File: src/rtl/ahb_decoder_ctrl.sv
// AHB address decoder and data-phase controller for a 4-slave read-data/response mux,
// with a built-in default slave that answers unmapped transfers with a two-cycle ERROR.
//
// state  | meaning
// NOXFER | no transfer in data phase (IDLE/BUSY or after reset); zero-wait OKAY
// SLAVE  | mapped slave owns the data phase; hready/hresp pass through from the mux
// ERR1   | default slave, first ERROR cycle (hready low)
// ERR2   | default slave, second ERROR cycle (hready high)
module ahb_decoder_ctrl #(
    parameter logic [3:0] S1_BASE = 4'h0,
    parameter logic [3:0] S2_BASE = 4'h1,
    parameter logic [3:0] S3_BASE = 4'h2,
    parameter logic [3:0] S4_BASE = 4'h3
) (
    input  logic        hclk,
    input  logic        hreset,
    input  logic [31:0] haddr,
    input  logic [1:0]  htrans,
    input  logic        mux_hreadyout,
    input  logic        mux_hresp,
    output logic        hsel_1,
    output logic        hsel_2,
    output logic        hsel_3,
    output logic        hsel_4,
    output logic [1:0]  sel,
    output logic        hready,
    output logic        hresp
);

    typedef enum logic [1:0] {
        NOXFER = 2'b00,
        SLAVE  = 2'b01,
        ERR1   = 2'b10,
        ERR2   = 2'b11
    } state_t;

    state_t     state;
    state_t     state_nxt;
    logic [1:0] sel_nxt;
    logic       valid;
    logic       match_1;
    logic       match_2;
    logic       match_3;
    logic       match_4;
    logic       unmapped;
    logic       unused_bits;

    assign unused_bits = ^{haddr[27:0], htrans[0]};

    // Priority chain: lowest-numbered slave wins when bases overlap.
    assign valid   = htrans[1];
    assign match_1 = (haddr[31:28] == S1_BASE);
    assign match_2 = (haddr[31:28] == S2_BASE);
    assign match_3 = (haddr[31:28] == S3_BASE);
    assign match_4 = (haddr[31:28] == S4_BASE);

    assign hsel_1   = valid && match_1;
    assign hsel_2   = valid && match_2 && !match_1;
    assign hsel_3   = valid && match_3 && !match_1 && !match_2;
    assign hsel_4   = valid && match_4 && !match_1 && !match_2 && !match_3;
    assign unmapped = valid && !(match_1 || match_2 || match_3 || match_4);

    always_comb begin
        state_nxt = state;
        sel_nxt   = sel;
        hready    = 1'b1;
        hresp     = 1'b0;

        case (state)
            NOXFER: begin
                hready = 1'b1;
                hresp  = 1'b0;
            end
            SLAVE: begin
                hready = mux_hreadyout;
                hresp  = mux_hresp;
            end
            ERR1: begin
                hready = 1'b0;
                hresp  = 1'b1;
            end
            ERR2: begin
                hready = 1'b1;
                hresp  = 1'b1;
            end
            default: begin
                hready = 1'b1;
                hresp  = 1'b0;
            end
        endcase

        // sel only moves on a mapped transfer; unmapped/idle keep the last slave selected.
        if (state == ERR1) begin
            state_nxt = ERR2;
        end else if (hready) begin
            if (hsel_1) begin
                state_nxt = SLAVE;
                sel_nxt   = 2'b00;
            end else if (hsel_2) begin
                state_nxt = SLAVE;
                sel_nxt   = 2'b01;
            end else if (hsel_3) begin
                state_nxt = SLAVE;
                sel_nxt   = 2'b10;
            end else if (hsel_4) begin
                state_nxt = SLAVE;
                sel_nxt   = 2'b11;
            end else if (unmapped) begin
                state_nxt = ERR1;
            end else begin
                state_nxt = NOXFER;
            end
        end
    end

    always_ff @(posedge hclk) begin
        if (hreset) begin
            state <= NOXFER;
            sel   <= 2'b00;
        end else begin
            state <= state_nxt;
            sel   <= sel_nxt;
        end
    end

endmodule
File: config.mk
export PLATFORM = ihp-sg13g2
export DESIGN_NAME = ahb_decoder_ctrl
export DESIGN_NICKNAME = d
export VERILOG_FILES = /design/src/rtl/ahb_decoder_ctrl.sv
export SDC_FILE = /design/constraint.sdc
export NUM_CORES = 1
export LEC_CHECK = 0
export ABC_AREA = 1
export BUFFER_PORTS_ARGS = -buffer_cell sg13g2_buf_2
export CORE_AREA = 25 25 88 91
export DETAILED_ROUTE_END_ITERATION = 10
export DIE_AREA = 0 0 113 116
export GPL_ROUTABILITY_DRIVEN = 1
export SLEW_MARGIN = 20
export SYNTH_ARGS = -nofsm -noshare
export SYNTH_HDL_FRONTEND = slang
export SYNTH_SLANG_ARGS = --single-unit
File: constraint.sdc
create_clock -name hclk -period 0.81 [get_ports hclk]
set_input_delay 0.0405 -clock hclk [delete_from_list [all_inputs] [get_ports hclk]]
set_output_delay 0.0405 -clock hclk [all_outputs]
set_load 0.02 [all_outputs]
After elaboration in Yosys (flattened, before gate mapping) --
Cells that the tools add are included.
Cells by class: bitwise gates (word level) 1, multiplexer cells 13, equality and inequality tests 6, reductions and logical operators 25
Operators with widths (number):
- $mux W2 | 11
- $logic_and A1 B1 Y1 | 11
- $eq A4 B2 Y1 const B | 2
- $pmux W1 S3 | 2
- $eq A2 B2 Y1 const B | 2
- $eq A4 B1 Y1 const B | 1
- $logic_not A1 Y1 | 4
- $logic_not A4 Y1 | 1
- $reduce_bool A4 Y1 | 1
- $reduce_or A2 Y1 | 2
- $logic_or A1 B1 Y1 | 3
- $reduce_and A3 Y1 | 1
- $eq A2 B1 Y1 const B | 1
- $logic_not A2 Y1 | 1
- $reduce_bool A2 Y1 | 1
- $not A1 Y1 | 1
Storage, ports and cells: word-level logic and storage cells 47, register bits after elaboration 4

Longest topological paths before layout --
Gate-level depths: netlist of the first run.
depth in word-level cells 13, mapped depth 6

Least setup slack after synthesis of the first run --
No wires, ideal clock.
path type reg-to-reg, start register state[0], end register sel[0], clock period less this slack 0.759 ns, buffers on the path 0, required time 0.691 ns, setup time 0.119 ns, arrival time 0.640 ns, stages on the path, launching flop included 7, path slack 0.051 ns, cell sequence dfrbpq_1 inv_4 nand2_1 nor2b_2 nand2_2 nand2b_2 nor2b_2
Between the ends: longest elaborated chain between the ends 4
RTL lines:
- start: declaration | RTL line 37 | state_t state;
- start signal: assignment | RTL line 121 | state <= state_nxt;
- $eq A2 B2 Y1 or $logic_not A2 Y1 (tied branches) | RTL line 69 | case (state)
- $reduce_or A2 Y1 (no source line)
- $pmux W1 S3 (*) | RTL line 69
- named net hready | RTL line 26 | output logic hready,
- $reduce_and A3 Y1 (no source line) (*)
- end signal: assignment | RTL line 122 | sel <= sel_nxt;
- end: declaration | RTL line 25 | output logic [1:0] sel,
Mark *: on every way through the listed nets, which the timed path passes. The rest lies on a longest branch. A chain may end at the register's enable or synchronous reset.

Worst setup path after layout of the first run --
start register state[0], end register sel[1]
Between the ends: longest elaborated chain between the ends 4
RTL lines (RTL line):
- $eq A2 B2 Y1 or $logic_not A2 Y1 (tied branches) | 69
- $reduce_or A2 Y1 (no source line)
- $pmux W1 S3 | 69
- $reduce_and A3 Y1 (no source line) (*)
Every way passes the cells marked *; elsewhere a longest branch is shown, timed or not.

==> run summary, run 1 <==
Int Pwr - 0.403 mW
P_leak - 208 nW
WL Metal3 - 467 um
Routed WL - 1280 um
Starting Density - 11.9%
Top-Level Pins - 46
CTS Buffer Depth - 2
Total GRT Usage - 1.48%
Site Rows - 17
Final Hold Viols - 0
Tapcell Cnt - 0
Crit end category - flip-flop
PD cells - 740 mW/mm2
Final setup fails - 0
Peak Freq - 1.37 GHz
P&R area growth vs syn - 43.0%
Max Clock Skew - 0.000978 ns
#FFs+latches synth - 4
Metal4 wire length - 2 um
Ys Warns - 1
Yosys top cell area share - 41.1%
DIE AREA - 0.0131 mm2
First-pass GRT wire length - 1910 um
Synth area leader - dfrbpq_1
Initial antenna violation count - 0
Die X - 113 um
Post-CTS Hold Fix Bufs - 0
Fillers - 307
Layout Nets - 97
Crit Reg-Reg Endpoint - sel[1]
Worst r2r src - state[0]
Seq/Total Area, Yosys - 41.1%
Worst Setup Start Kind - flip-flop
Most common cell in the synthesized netlist - inv_1
Rel. slew slack - 95.6%
DR vias - 259
Clk sink count - 4
P_sw - 0.102 mW
Drt wl/cell - 22.5 um
Status - completed
Comb pwr share - 18.6%
RSZ-0062 raised after global routing - false
Reg2Reg Depth - 6
Hold Path Depth - 2
Max-fanout violation count - 0
Avg Cell Area, Syn - 14.0 um2
Hold_sp - hreset
WHS - 0.0396 ns
Placed cell areas - 644 um2
Switching Fraction - 20.1%
Setup CP Type - reg2reg
Hold Path Class - in2reg
Sequential power share - 58.0%
Vias per Instance - 4.54
Max IR drop VDD - 0.815 mV
Worst R2R Setup Slack - 0.08 ns
TritonCTS Buffers - 3
Overflow after GRT - 0
PortBufs - 16
Max Cap Violations - 0
Tmin final - 0.728 ns
Core area - 0.00401 mm2
Synth Flop Type - dfrbpq_1
Post-route cell area - 682 um2
Clk network pwr share - 23.5%
Worst Hold Endpoint - state[0]
Metal2 wire length - 811 um
Post-synthesis instance total - 34
CTS clk-pin slew, worst paths - 0.03 ns
DRT iter0 DRCs - 21
Diode count - 0
Top cells by area, synth - dfrbpq_1 (41%), nor2b_2 (8.0%), nand2_1 (6.1%)
Largest net degree at the start of global routing - 6
Detail Route Antenna Nets - 0
WP data required - 0.83 ns
Final period util - 89.9%
CTS tree - done
DRC - 0
Skew-Pair Late Insertion Delay - 0.13 ns
Detailed Place HPWL - 1180 um
Root buffer cell - buf_2
Setup_tns - 0 ns
DR pass1 iterations - 3
Layout cell share with drive strength beyond 1 - 52.6%
Vias in the first global route - 273
GPL Wtd Cong - 0.510
Max FO, Critical Path - 5
Least-Margin Pin Slew - 0.111 ns
Chip height - 116 um
Worst Path Arrival - 0.75 ns
Synthesized area - 477 um2
Max-slew violations - 0
Distinct cells, synth - 17
H-tree levels - 1
Utilization after layout - 17.0%
Synth top cells by count - inv_1 (5), dfrbpq_1 (4), nand2_1 (4)
worst max-delay path, stage by stage (launching register included):
cell and delay, ns:
dfrbpq_2 0.19, inv_4 0.03, nand2_1 0.03, nor2b_2 0.15
nand2_2 0.08, nand2b_2 0.04, nor2b_2 0.09
sequential cells by signal, summed over array words and instances, names as in the netlist:
register  flops
sel           2
state         2
metal layers:
metal	up-vias	GRT usage (%)	share of wire, %
Metal1	152	-	-
Metal2	105	4.40	63
Metal3	2	1.79	36
Metal4	0	0	0.16
Metal5	-	0	0
metrics by stage:
| stage | instances | total power, mW | setup WS (ns) |
|---|---|---|---|
| CTS | 56 | 0.505 | 0.0457 |
| global route | 57 | 0.534 | 0.00422 |
| detailed placement | 53 | 0.386 | 0.0597 |
| floorplan | 37 | 0.347 | 0.0507 |
| global placement | 53 | 0.383 | 0.0757 |
| finish | 57 | 0.505 | 0.0818 |
how the worst max path moves through the flow:
stage             start      to  slack (ns)  depth (start not counted)
2_1_floorplan  state[0]  sel[0]        0.05                          6
3_3_place_gp   state[0]  sel[1]        0.08                          6
3_5_place_dp   state[0]  sel[1]        0.06                          6
4_1_cts        state[0]  sel[1]        0.05                          6
5_1_grt        state[0]  sel[1]       0.004                          6
6_report       state[0]  sel[1]        0.08                          6
layout by cell type (no fill, tap or decap), drive strengths merged:
cell,n
nor3,4
a21oi,1
inv,6
or2,1
a21o,1
nor2,3
tiehi,4
nand2b,2
nand2,5
buf,20
dfrbpq,4
nor2b,3
a22oi,1
nand3,2
logic make-up (layout without fill, tap and decap cells):
family | after synthesis | count (layout) | share of synthesized area [%]
AND/OR/NAND/NOR | 20 | 20 | 42.6
buffers and inverters | 6 | 26 | 7.99
other | 1 | 4 | 1.52
flip-flops | 4 | 4 | 41.1
AO/OA/AOI/OAI | 3 | 3 | 6.84
timing repair:
action                                  in CTS  in global routing
gates resized for setup                      0                  2
endpoints found under the setup margin       0                  2
setup buffers                                0                  1
endpoints found under the hold margin        0                  0
power groups by stage:
stage | Clock (mW) | Sequential [mW] | Combinational, mW
final | 0.118 | 0.293 | 0.0937
after global routing | 0.135 | 0.294 | 0.105
after CTS | 0.121 | 0.291 | 0.0932
after detailed placement | 0 | 0.293 | 0.0927
after global placement | 0 | 0.292 | 0.0904
after floorplan | 0 | 0.294 | 0.0526
layout make-up:
cell class              count  area, um2  area share (%)
flip-flops and latches      4        200            29.3
repair buffers             17        152            22.3
inverters                   6       38.1            5.59
tie cells                   4       29.0            4.26
multi-input cells          23        236            34.6
clock buffers               3       27.2            3.99
Power figures use the tool's default switching activity.
==> inputs of run 2 (changes only) <==
--- a/config.mk
+++ b/config.mk
@@ -12,4 +12,5 @@
 export DIE_AREA = 0 0 113 116
 export GPL_ROUTABILITY_DRIVEN = 1
+export REMOVE_ABC_BUFFERS = 1
 export SLEW_MARGIN = 20
 export SYNTH_ARGS = -nofsm -noshare
==> constraint.sdc (replaced) <==
create_clock -name hclk -period 0.81 [get_ports hclk]
set_input_delay 0.2025 -clock hclk [delete_from_list [all_inputs] [get_ports hclk]]
set_output_delay 0.2025 -clock hclk [all_outputs]
set_load 0.02 [all_outputs]
==> run summary, run 2 (same netlist as run 1, synthesis figures left out) <==
Status - complete, but fails checks
Failing checks - setup timing
Worst Setup Start Kind - input port
Least-Margin Pin Slew - 0.100 ns (-0.0101 ns)
WP data required - 0.61 ns (-0.22 ns)
CTS clk-pin slew, worst paths - 0.03 ns (about the same)
Switching Fraction - 20.9% (+0.82 points)
CP max-delay cell - or2_1
Starting Density - 11.9% (unchanged)
P&R area growth vs syn - 72.2%
Layout Nets - 106 (+9.3%)
CTS tree - done
Place WS - -0.133 ns (-0.192 ns)
First-pass GRT wire length - 2050 um (+7.5%)
PD cells - 663 mW/mm2 (-10%)
Crit path largest cell delay - 0.12 ns (-0.07 ns)
Cell family with most CP delay - simple AND/OR/NAND/NOR gates
Final period util - 114% (+24 points)
Setup CP Type - in2out
PortBufs - 16 (unchanged)
Worst Path Arrival - 0.72 ns (-0.03 ns)
Final worst slack - -0.110 ns (-0.191 ns)
Final setup fails - 7 (+7)
Max-fanout violation count - 0 (unchanged)
Max IR drop VDD - 0.807 mV (-0.90%)
Hold Path Class - in2reg
P_leak - 202 nW (-2.9%)
Hold Path Depth - 2 (unchanged)
Vias in the first global route - 306 (+12%)
Commonest non-fill, non-tap cell in the layout - buf_2
Crit path cell chain - buf_8 -> or2_1 -> nor2_2 -> inv_2 -> nor3_2 -> buf_2
Largest net degree at the start of global routing - 5 (-1)
Final Hold Viols - 0 (unchanged)
FF/Latch Area - 198 um2 (-0.91%)
DIE AREA - 0.0131 mm2 (unchanged)
DRC - 0 (unchanged)
Sequential power share - 53.7% (-4.3 points)
Clk network pwr share - 21.8% (-1.7 points)
Fillers - 304 (-0.98%)
Diode count - 0 (unchanged)
Crit path buf inv count - 3 (+2)
Critical Path Stages - 6 (unchanged)
Max-slew violations - 0 (unchanged)
Detailed Place HPWL - 1200 um (+1.9%)
Setup_tns - -0.453 ns (-0.453 ns)
Multi-input logic area - 263 um2 (+12%)
RSZ-0062 raised after global routing - true
GPL Wtd Cong - 0.508 (-0.43%)
Max Cap Violations - 0 (unchanged)
P_sw - 0.114 mW (+12%)
Die X - 113 um (unchanged)
Core area - 0.00401 mm2 (unchanged)
Skew-Pair Late Insertion Delay - 0.13 ns (about the same)
DRT iter0 DRCs - 18 (-14%)
DR pass1 iterations - 2 (-1)
Rel. slew slack - 96.0% (+0.40 points)
Site Rows - 17 (unchanged)
Reg2Reg Depth - 7 (+1)
Max FO, Critical Path - 3 (-2)
WHS - 0.203 ns (+0.163 ns)
Placed cell areas - 673 um2 (+4.5%)
Total GRT Usage - 1.59% (+0.11 points)
Initial antenna violation count - 0 (unchanged)
Tapcell Cnt - 0 (unchanged)
Vias per Instance - 4.58 (+0.70%)
Top-Level Pins - 46 (unchanged)
Overflow after GRT - 0 (unchanged)
Post-route cell area - 822 um2 (+20%)
Peak Freq - 1.09 GHz (-21%)
Comb pwr share - 24.5% (+5.9 points)
Routed WL - 1460 um (+14%)
Biggest regs - sel (2), state (2)
DR vias - 302 (+17%)
Tmin final - 0.920 ns (+0.191 ns)
Int Pwr - 0.431 mW (+6.9%)
Chip height - 116 um (unchanged)
H-tree levels - 1 (unchanged)
TritonCTS Buffers - 3 (unchanged)
Most frequent cells in the layout - buf_2 (18), buf_1 (8), inv_1 (4), tiehi (4)
Clk sink count - 4 (unchanged)
CTS Buffer Depth - 2 (unchanged)
Layout cell share with drive strength beyond 1 - 56.1% (+3.4 points)
Max Clock Skew - 0.00189 ns (+0.000912 ns)
Drt wl/cell - 22.2 um (-1.2%)
Root buffer cell - buf_2
Detail Route Antenna Nets - 0 (unchanged)
Crit end category - primary output
-- run 2: power groups by stage --
stage / registers, mW / logic, mW / clock network (mW)
2_1_floorplan: 0.294 / 0.0526 / 0
3_3_place_gp: 0.292 / 0.0936 / 0
3_5_place_dp: 0.293 / 0.0961 / 0
4_1_cts: 0.292 / 0.115 / 0.118
5_1_grt: 0.294 / 0.145 / 0.134
6_report: 0.293 / 0.134 / 0.119
-- run 2: stage by stage --
stage | total power [mW] | utilization, % | cells
floorplan | 0.347 | - | 37
global placement | 0.386 | 16.8 | 57
detailed placement | 0.389 | 16.8 | 57
CTS | 0.525 | 19.3 | 65
global route | 0.573 | 20.5 | 66
finish | 0.545 | 20.5 | 66
-- run 2: final cells by class --
| cell class | instances | area share (%) |
|---|---|---|
| repair buffers | 26 | 32.2 |
| multi-input cells | 23 | 32.0 |
| flip-flops and latches | 4 | 24.1 |
| inverters | 6 | 4.86 |
| tie cells | 4 | 3.53 |
| clock buffers | 3 | 3.31 |
-- run 2: layer usage --
layer,vias to the layer above,global-route usage (%),routed length (um)
Metal5,-,0,0
Metal4,0,0,6
Metal3,2,1.90,511
Metal2,128,4.75,947
Metal1,172,-,-
-- run 2: final timing paths --
path,startpoint,endpoint,slack (ns)
setup / recovery,haddr[30],hsel_4,-0.11
hold / removal,hreset,state[0],0.20
setup reg to reg,state[0],sel[0],-0.01
hold reg to reg,sel[1],sel[1],0.38
-- run 2: what timing repair did --
item                                    CTS  global route
gates resized for setup                   6             6
hold buffers                              0             0
endpoints found under the setup margin    5             7
setup buffers                             5             4
pin swaps                                 1             2
==> inputs of run 3 (changes only) <==
ABC_AREA = default   (was 1)
==> run summary, run 3 <==
P_leak - 202 nW (+0.23%)
Site Rows - 17 (unchanged)
Crit path cell chain - nor2b_2 -> a21oi_2 -> buf_2 -> buf_8
Routed WL - 1390 um (-5.4%)
Chip height - 116 um (unchanged)
Skew-Pair Late Insertion Delay - 0.14 ns (about the same)
H-tree levels - 1 (unchanged)
Worst R2R Setup Slack - -0.03 ns (-0.02 ns)
DIE AREA - 0.0131 mm2 (unchanged)
Final period util - 106% (-7.2 points)
Most frequent cells in the layout - buf_2 (16), buf_1 (9), nor3_2 (4), tiehi (4)
Layout Nets - 101 (-4.7%)
GPL Wtd Cong - 0.523 (+3.0%)
First-pass GRT wire length - 1920 um (-6.7%)
Root buffer cell - buf_2
Setup CP Type - reg2out
Drt wl/cell - 22.7 um (+2.4%)
Overflow after GRT - 0 (unchanged)
Core area - 0.00401 mm2 (unchanged)
Seq/Total Area, Yosys - 44.1% (+3.0 points)
DRC - 0 (unchanged)
Total GRT Usage - 1.51% (-0.078 points)
Synthesized area - 445 um2 (-6.8%)
Die X - 113 um (unchanged)
Biggest regs - sel (2), state (2)
Initial antenna violation count - 0 (unchanged)
DR pass1 iterations - 4 (+2)
Tapcell Cnt - 0 (unchanged)
DRT iter0 DRCs - 11 (-7)
Max Clock Skew - 0.000917 ns (-0.000973 ns)
CTS Buffer Depth - 2 (unchanged)
Reg2Reg Depth - 5 (-2)
Tmin final - 0.862 ns (-0.0579 ns)
Worst Hold Endpoint - state[0]
Top cells by area, synth - dfrbpq_1 (44%), mux2_1 (8.2%), nor3_1 (8.2%)
Max FO, Critical Path - 3 (unchanged)
P&R area growth vs syn - 91.8%
Layout cell share with drive strength beyond 1 - 50.8% (-5.2 points)
Top-Level Pins - 46 (unchanged)
Hold Path Depth - 2 (unchanged)
#FFs+latches synth - 4 (unchanged)
Status - complete, but fails checks
Yosys top cell area share - 44.1% (+3.0 points)
Worst r2r src - state[1]
Clk sink count - 4 (unchanged)
Setup_tns - -0.166 ns (+0.286 ns)
Max IR drop VDD - 2.24 mV (+180%)
TritonCTS Buffers - 3 (unchanged)
PD cells - 644 mW/mm2 (-2.9%)
Utilization after layout - 21.3% (+0.77 points)
Synth Flop Type - dfrbpq_1
DR vias - 270 (-11%)
CP max-delay cell - dfrbpq_2
Hold Path Class - in2reg
CTS tree - done
Worst Path Arrival - 0.66 ns (-0.06 ns)
Commonest non-fill, non-tap cell in the layout - buf_2
Post-synthesis instance total - 29 (-15%)
WP data required - 0.61 ns (about the same)
Max-slew violations - 0 (unchanged)
Max-fanout violation count - 0 (unchanged)
Failing checks - setup timing
Crit path largest cell delay - 0.19 ns (+0.07 ns)
Diode count - 0 (unchanged)
Worst Setup Start Kind - flip-flop
Final worst slack - -0.0516 ns (+0.0579 ns)
PortBufs - 16 (unchanged)
Synth area leader - dfrbpq_1
Crit Reg-Reg Endpoint - sel[0]
Final Hold Viols - 0 (unchanged)
Vias in the first global route - 259 (-15%)
Starting Density - 11.1% (-0.81 points)
RSZ-0062 raised after global routing - true
Hold_sp - hreset
Detail Route Antenna Nets - 0 (unchanged)
Least-Margin Pin Slew - 0.116 ns (+0.0156 ns)
CTS clk-pin slew, worst paths - 0.03 ns (about the same)
Avg Cell Area, Syn - 15.3 um2 (+9.2%)
Max Cap Violations - 0 (unchanged)
Ys Warns - 1 (unchanged)
Distinct cells, synth - 16 (-1)
Largest net degree at the start of global routing - 7 (+2)
Vias per Instance - 4.43 (-3.3%)
Detailed Place HPWL - 1100 um (-8.6%)
Final setup fails - 7 (unchanged)
Peak Freq - 1.16 GHz (+6.7%)
Synth top cells by count - dfrbpq_1 (4), nor3_1 (4), inv_1 (3), nor2_1 (3), nor2b_1 (3)
Rel. slew slack - 95.4% (-0.62 points)
Crit end category - primary output
-- run 3: cell types whose count changed in the layout (fill, tap and decap cells not counted), moves of 2 or more --
cell      delta
mux2_1       +2
nand2_1      -2
nor2b_1      +2
nand2_2      -2
buf_16       +2
nand2b_2     -2
nand3_1      -2
buf_2        -2
-- run 3: metrics by stage --
step	total power [mW]	area, um2	worst slack, ns	hold WS [ns]	instances
floorplan	0.335	466	-0.00841	0.255	32
CTS	0.544	824	-0.0503	0.221	60
finish	0.549	853	-0.0516	0.222	61
global placement	0.377	648	-0.0531	0.314	53
detailed placement	0.380	648	-0.0852	0.329	53
global route	0.574	853	-0.0981	0.221	61
-- run 3: cell families (layout without fill, tap and decap cells) --
group | Yosys count | in the layout | share of synthesized area (%)
other cells | 1 | 4 | 1.63
compound gates | 5 | 5 | 13.5
flops | 4 | 4 | 44.1
simple gates | 14 | 14 | 29.0
buf+inv | 3 | 32 | 3.67
mux | 2 | 2 | 8.16
-- run 3: how the worst max path moves through the flow --
stage / start / to / slack [ns] / depth (start not counted)
6_report: state[1] / hready / -0.05 / 4
5_1_grt: state[1] / hready / -0.1 / 4
2_1_floorplan: state[1] / sel[1] / -0.008 / 4
3_5_place_dp: haddr[30] / hsel_4 / -0.09 / 5
4_1_cts: state[1] / hready / -0.05 / 4
3_3_place_gp: haddr[30] / hsel_4 / -0.05 / 5
-- run 3: cell type report --
cell class                 instances  area [um2]
inverter                           3        16.3
multi-input combinational         21         261
timing repair buffer              26         321
clock buffer                       3        27.2
fill                             290        3160
sequential                         4         198
tie                                4        29.0
-- run 3: power breakdown --
part	switching (mW)	internal (mW)	total, mW
Sequential	0.00637	0.283	0.290
Combinational	0.0547	0.0852	0.140
Clock	0.0470	0.0721	0.119
Total	0.108	0.441	0.549
-- run 3: metal layers --
| layer | up-vias | wire, um | track usage (%) | share of wire (%) |
|---|---|---|---|---|
| Metal3 | 2 | 572 | 1.99 | 41 |
| Metal5 | - | 0 | 0 | 0 |
| Metal1 | 162 | - | - | - |
| Metal4 | 0 | 6 | 0 | 0.43 |
| Metal2 | 106 | 806 | 4.29 | 58 |
-- run 3: repair_timing --
action                                  in CTS  in global routing
resized for setup                           13                  1
setup buffers                                4                  1
hold endpoints to repair                     0                  0
endpoints found under the setup margin       6                  8
pin swaps                                    3                  3
hold buffers                                 0                  0
-- run 3: critical path: cells and delay by family (launching register included) --
family	cells	cell delay, ns
buf+inv	2	0.18
compound gates	1	0.07
flops	1	0.19
simple gates	1	0.09
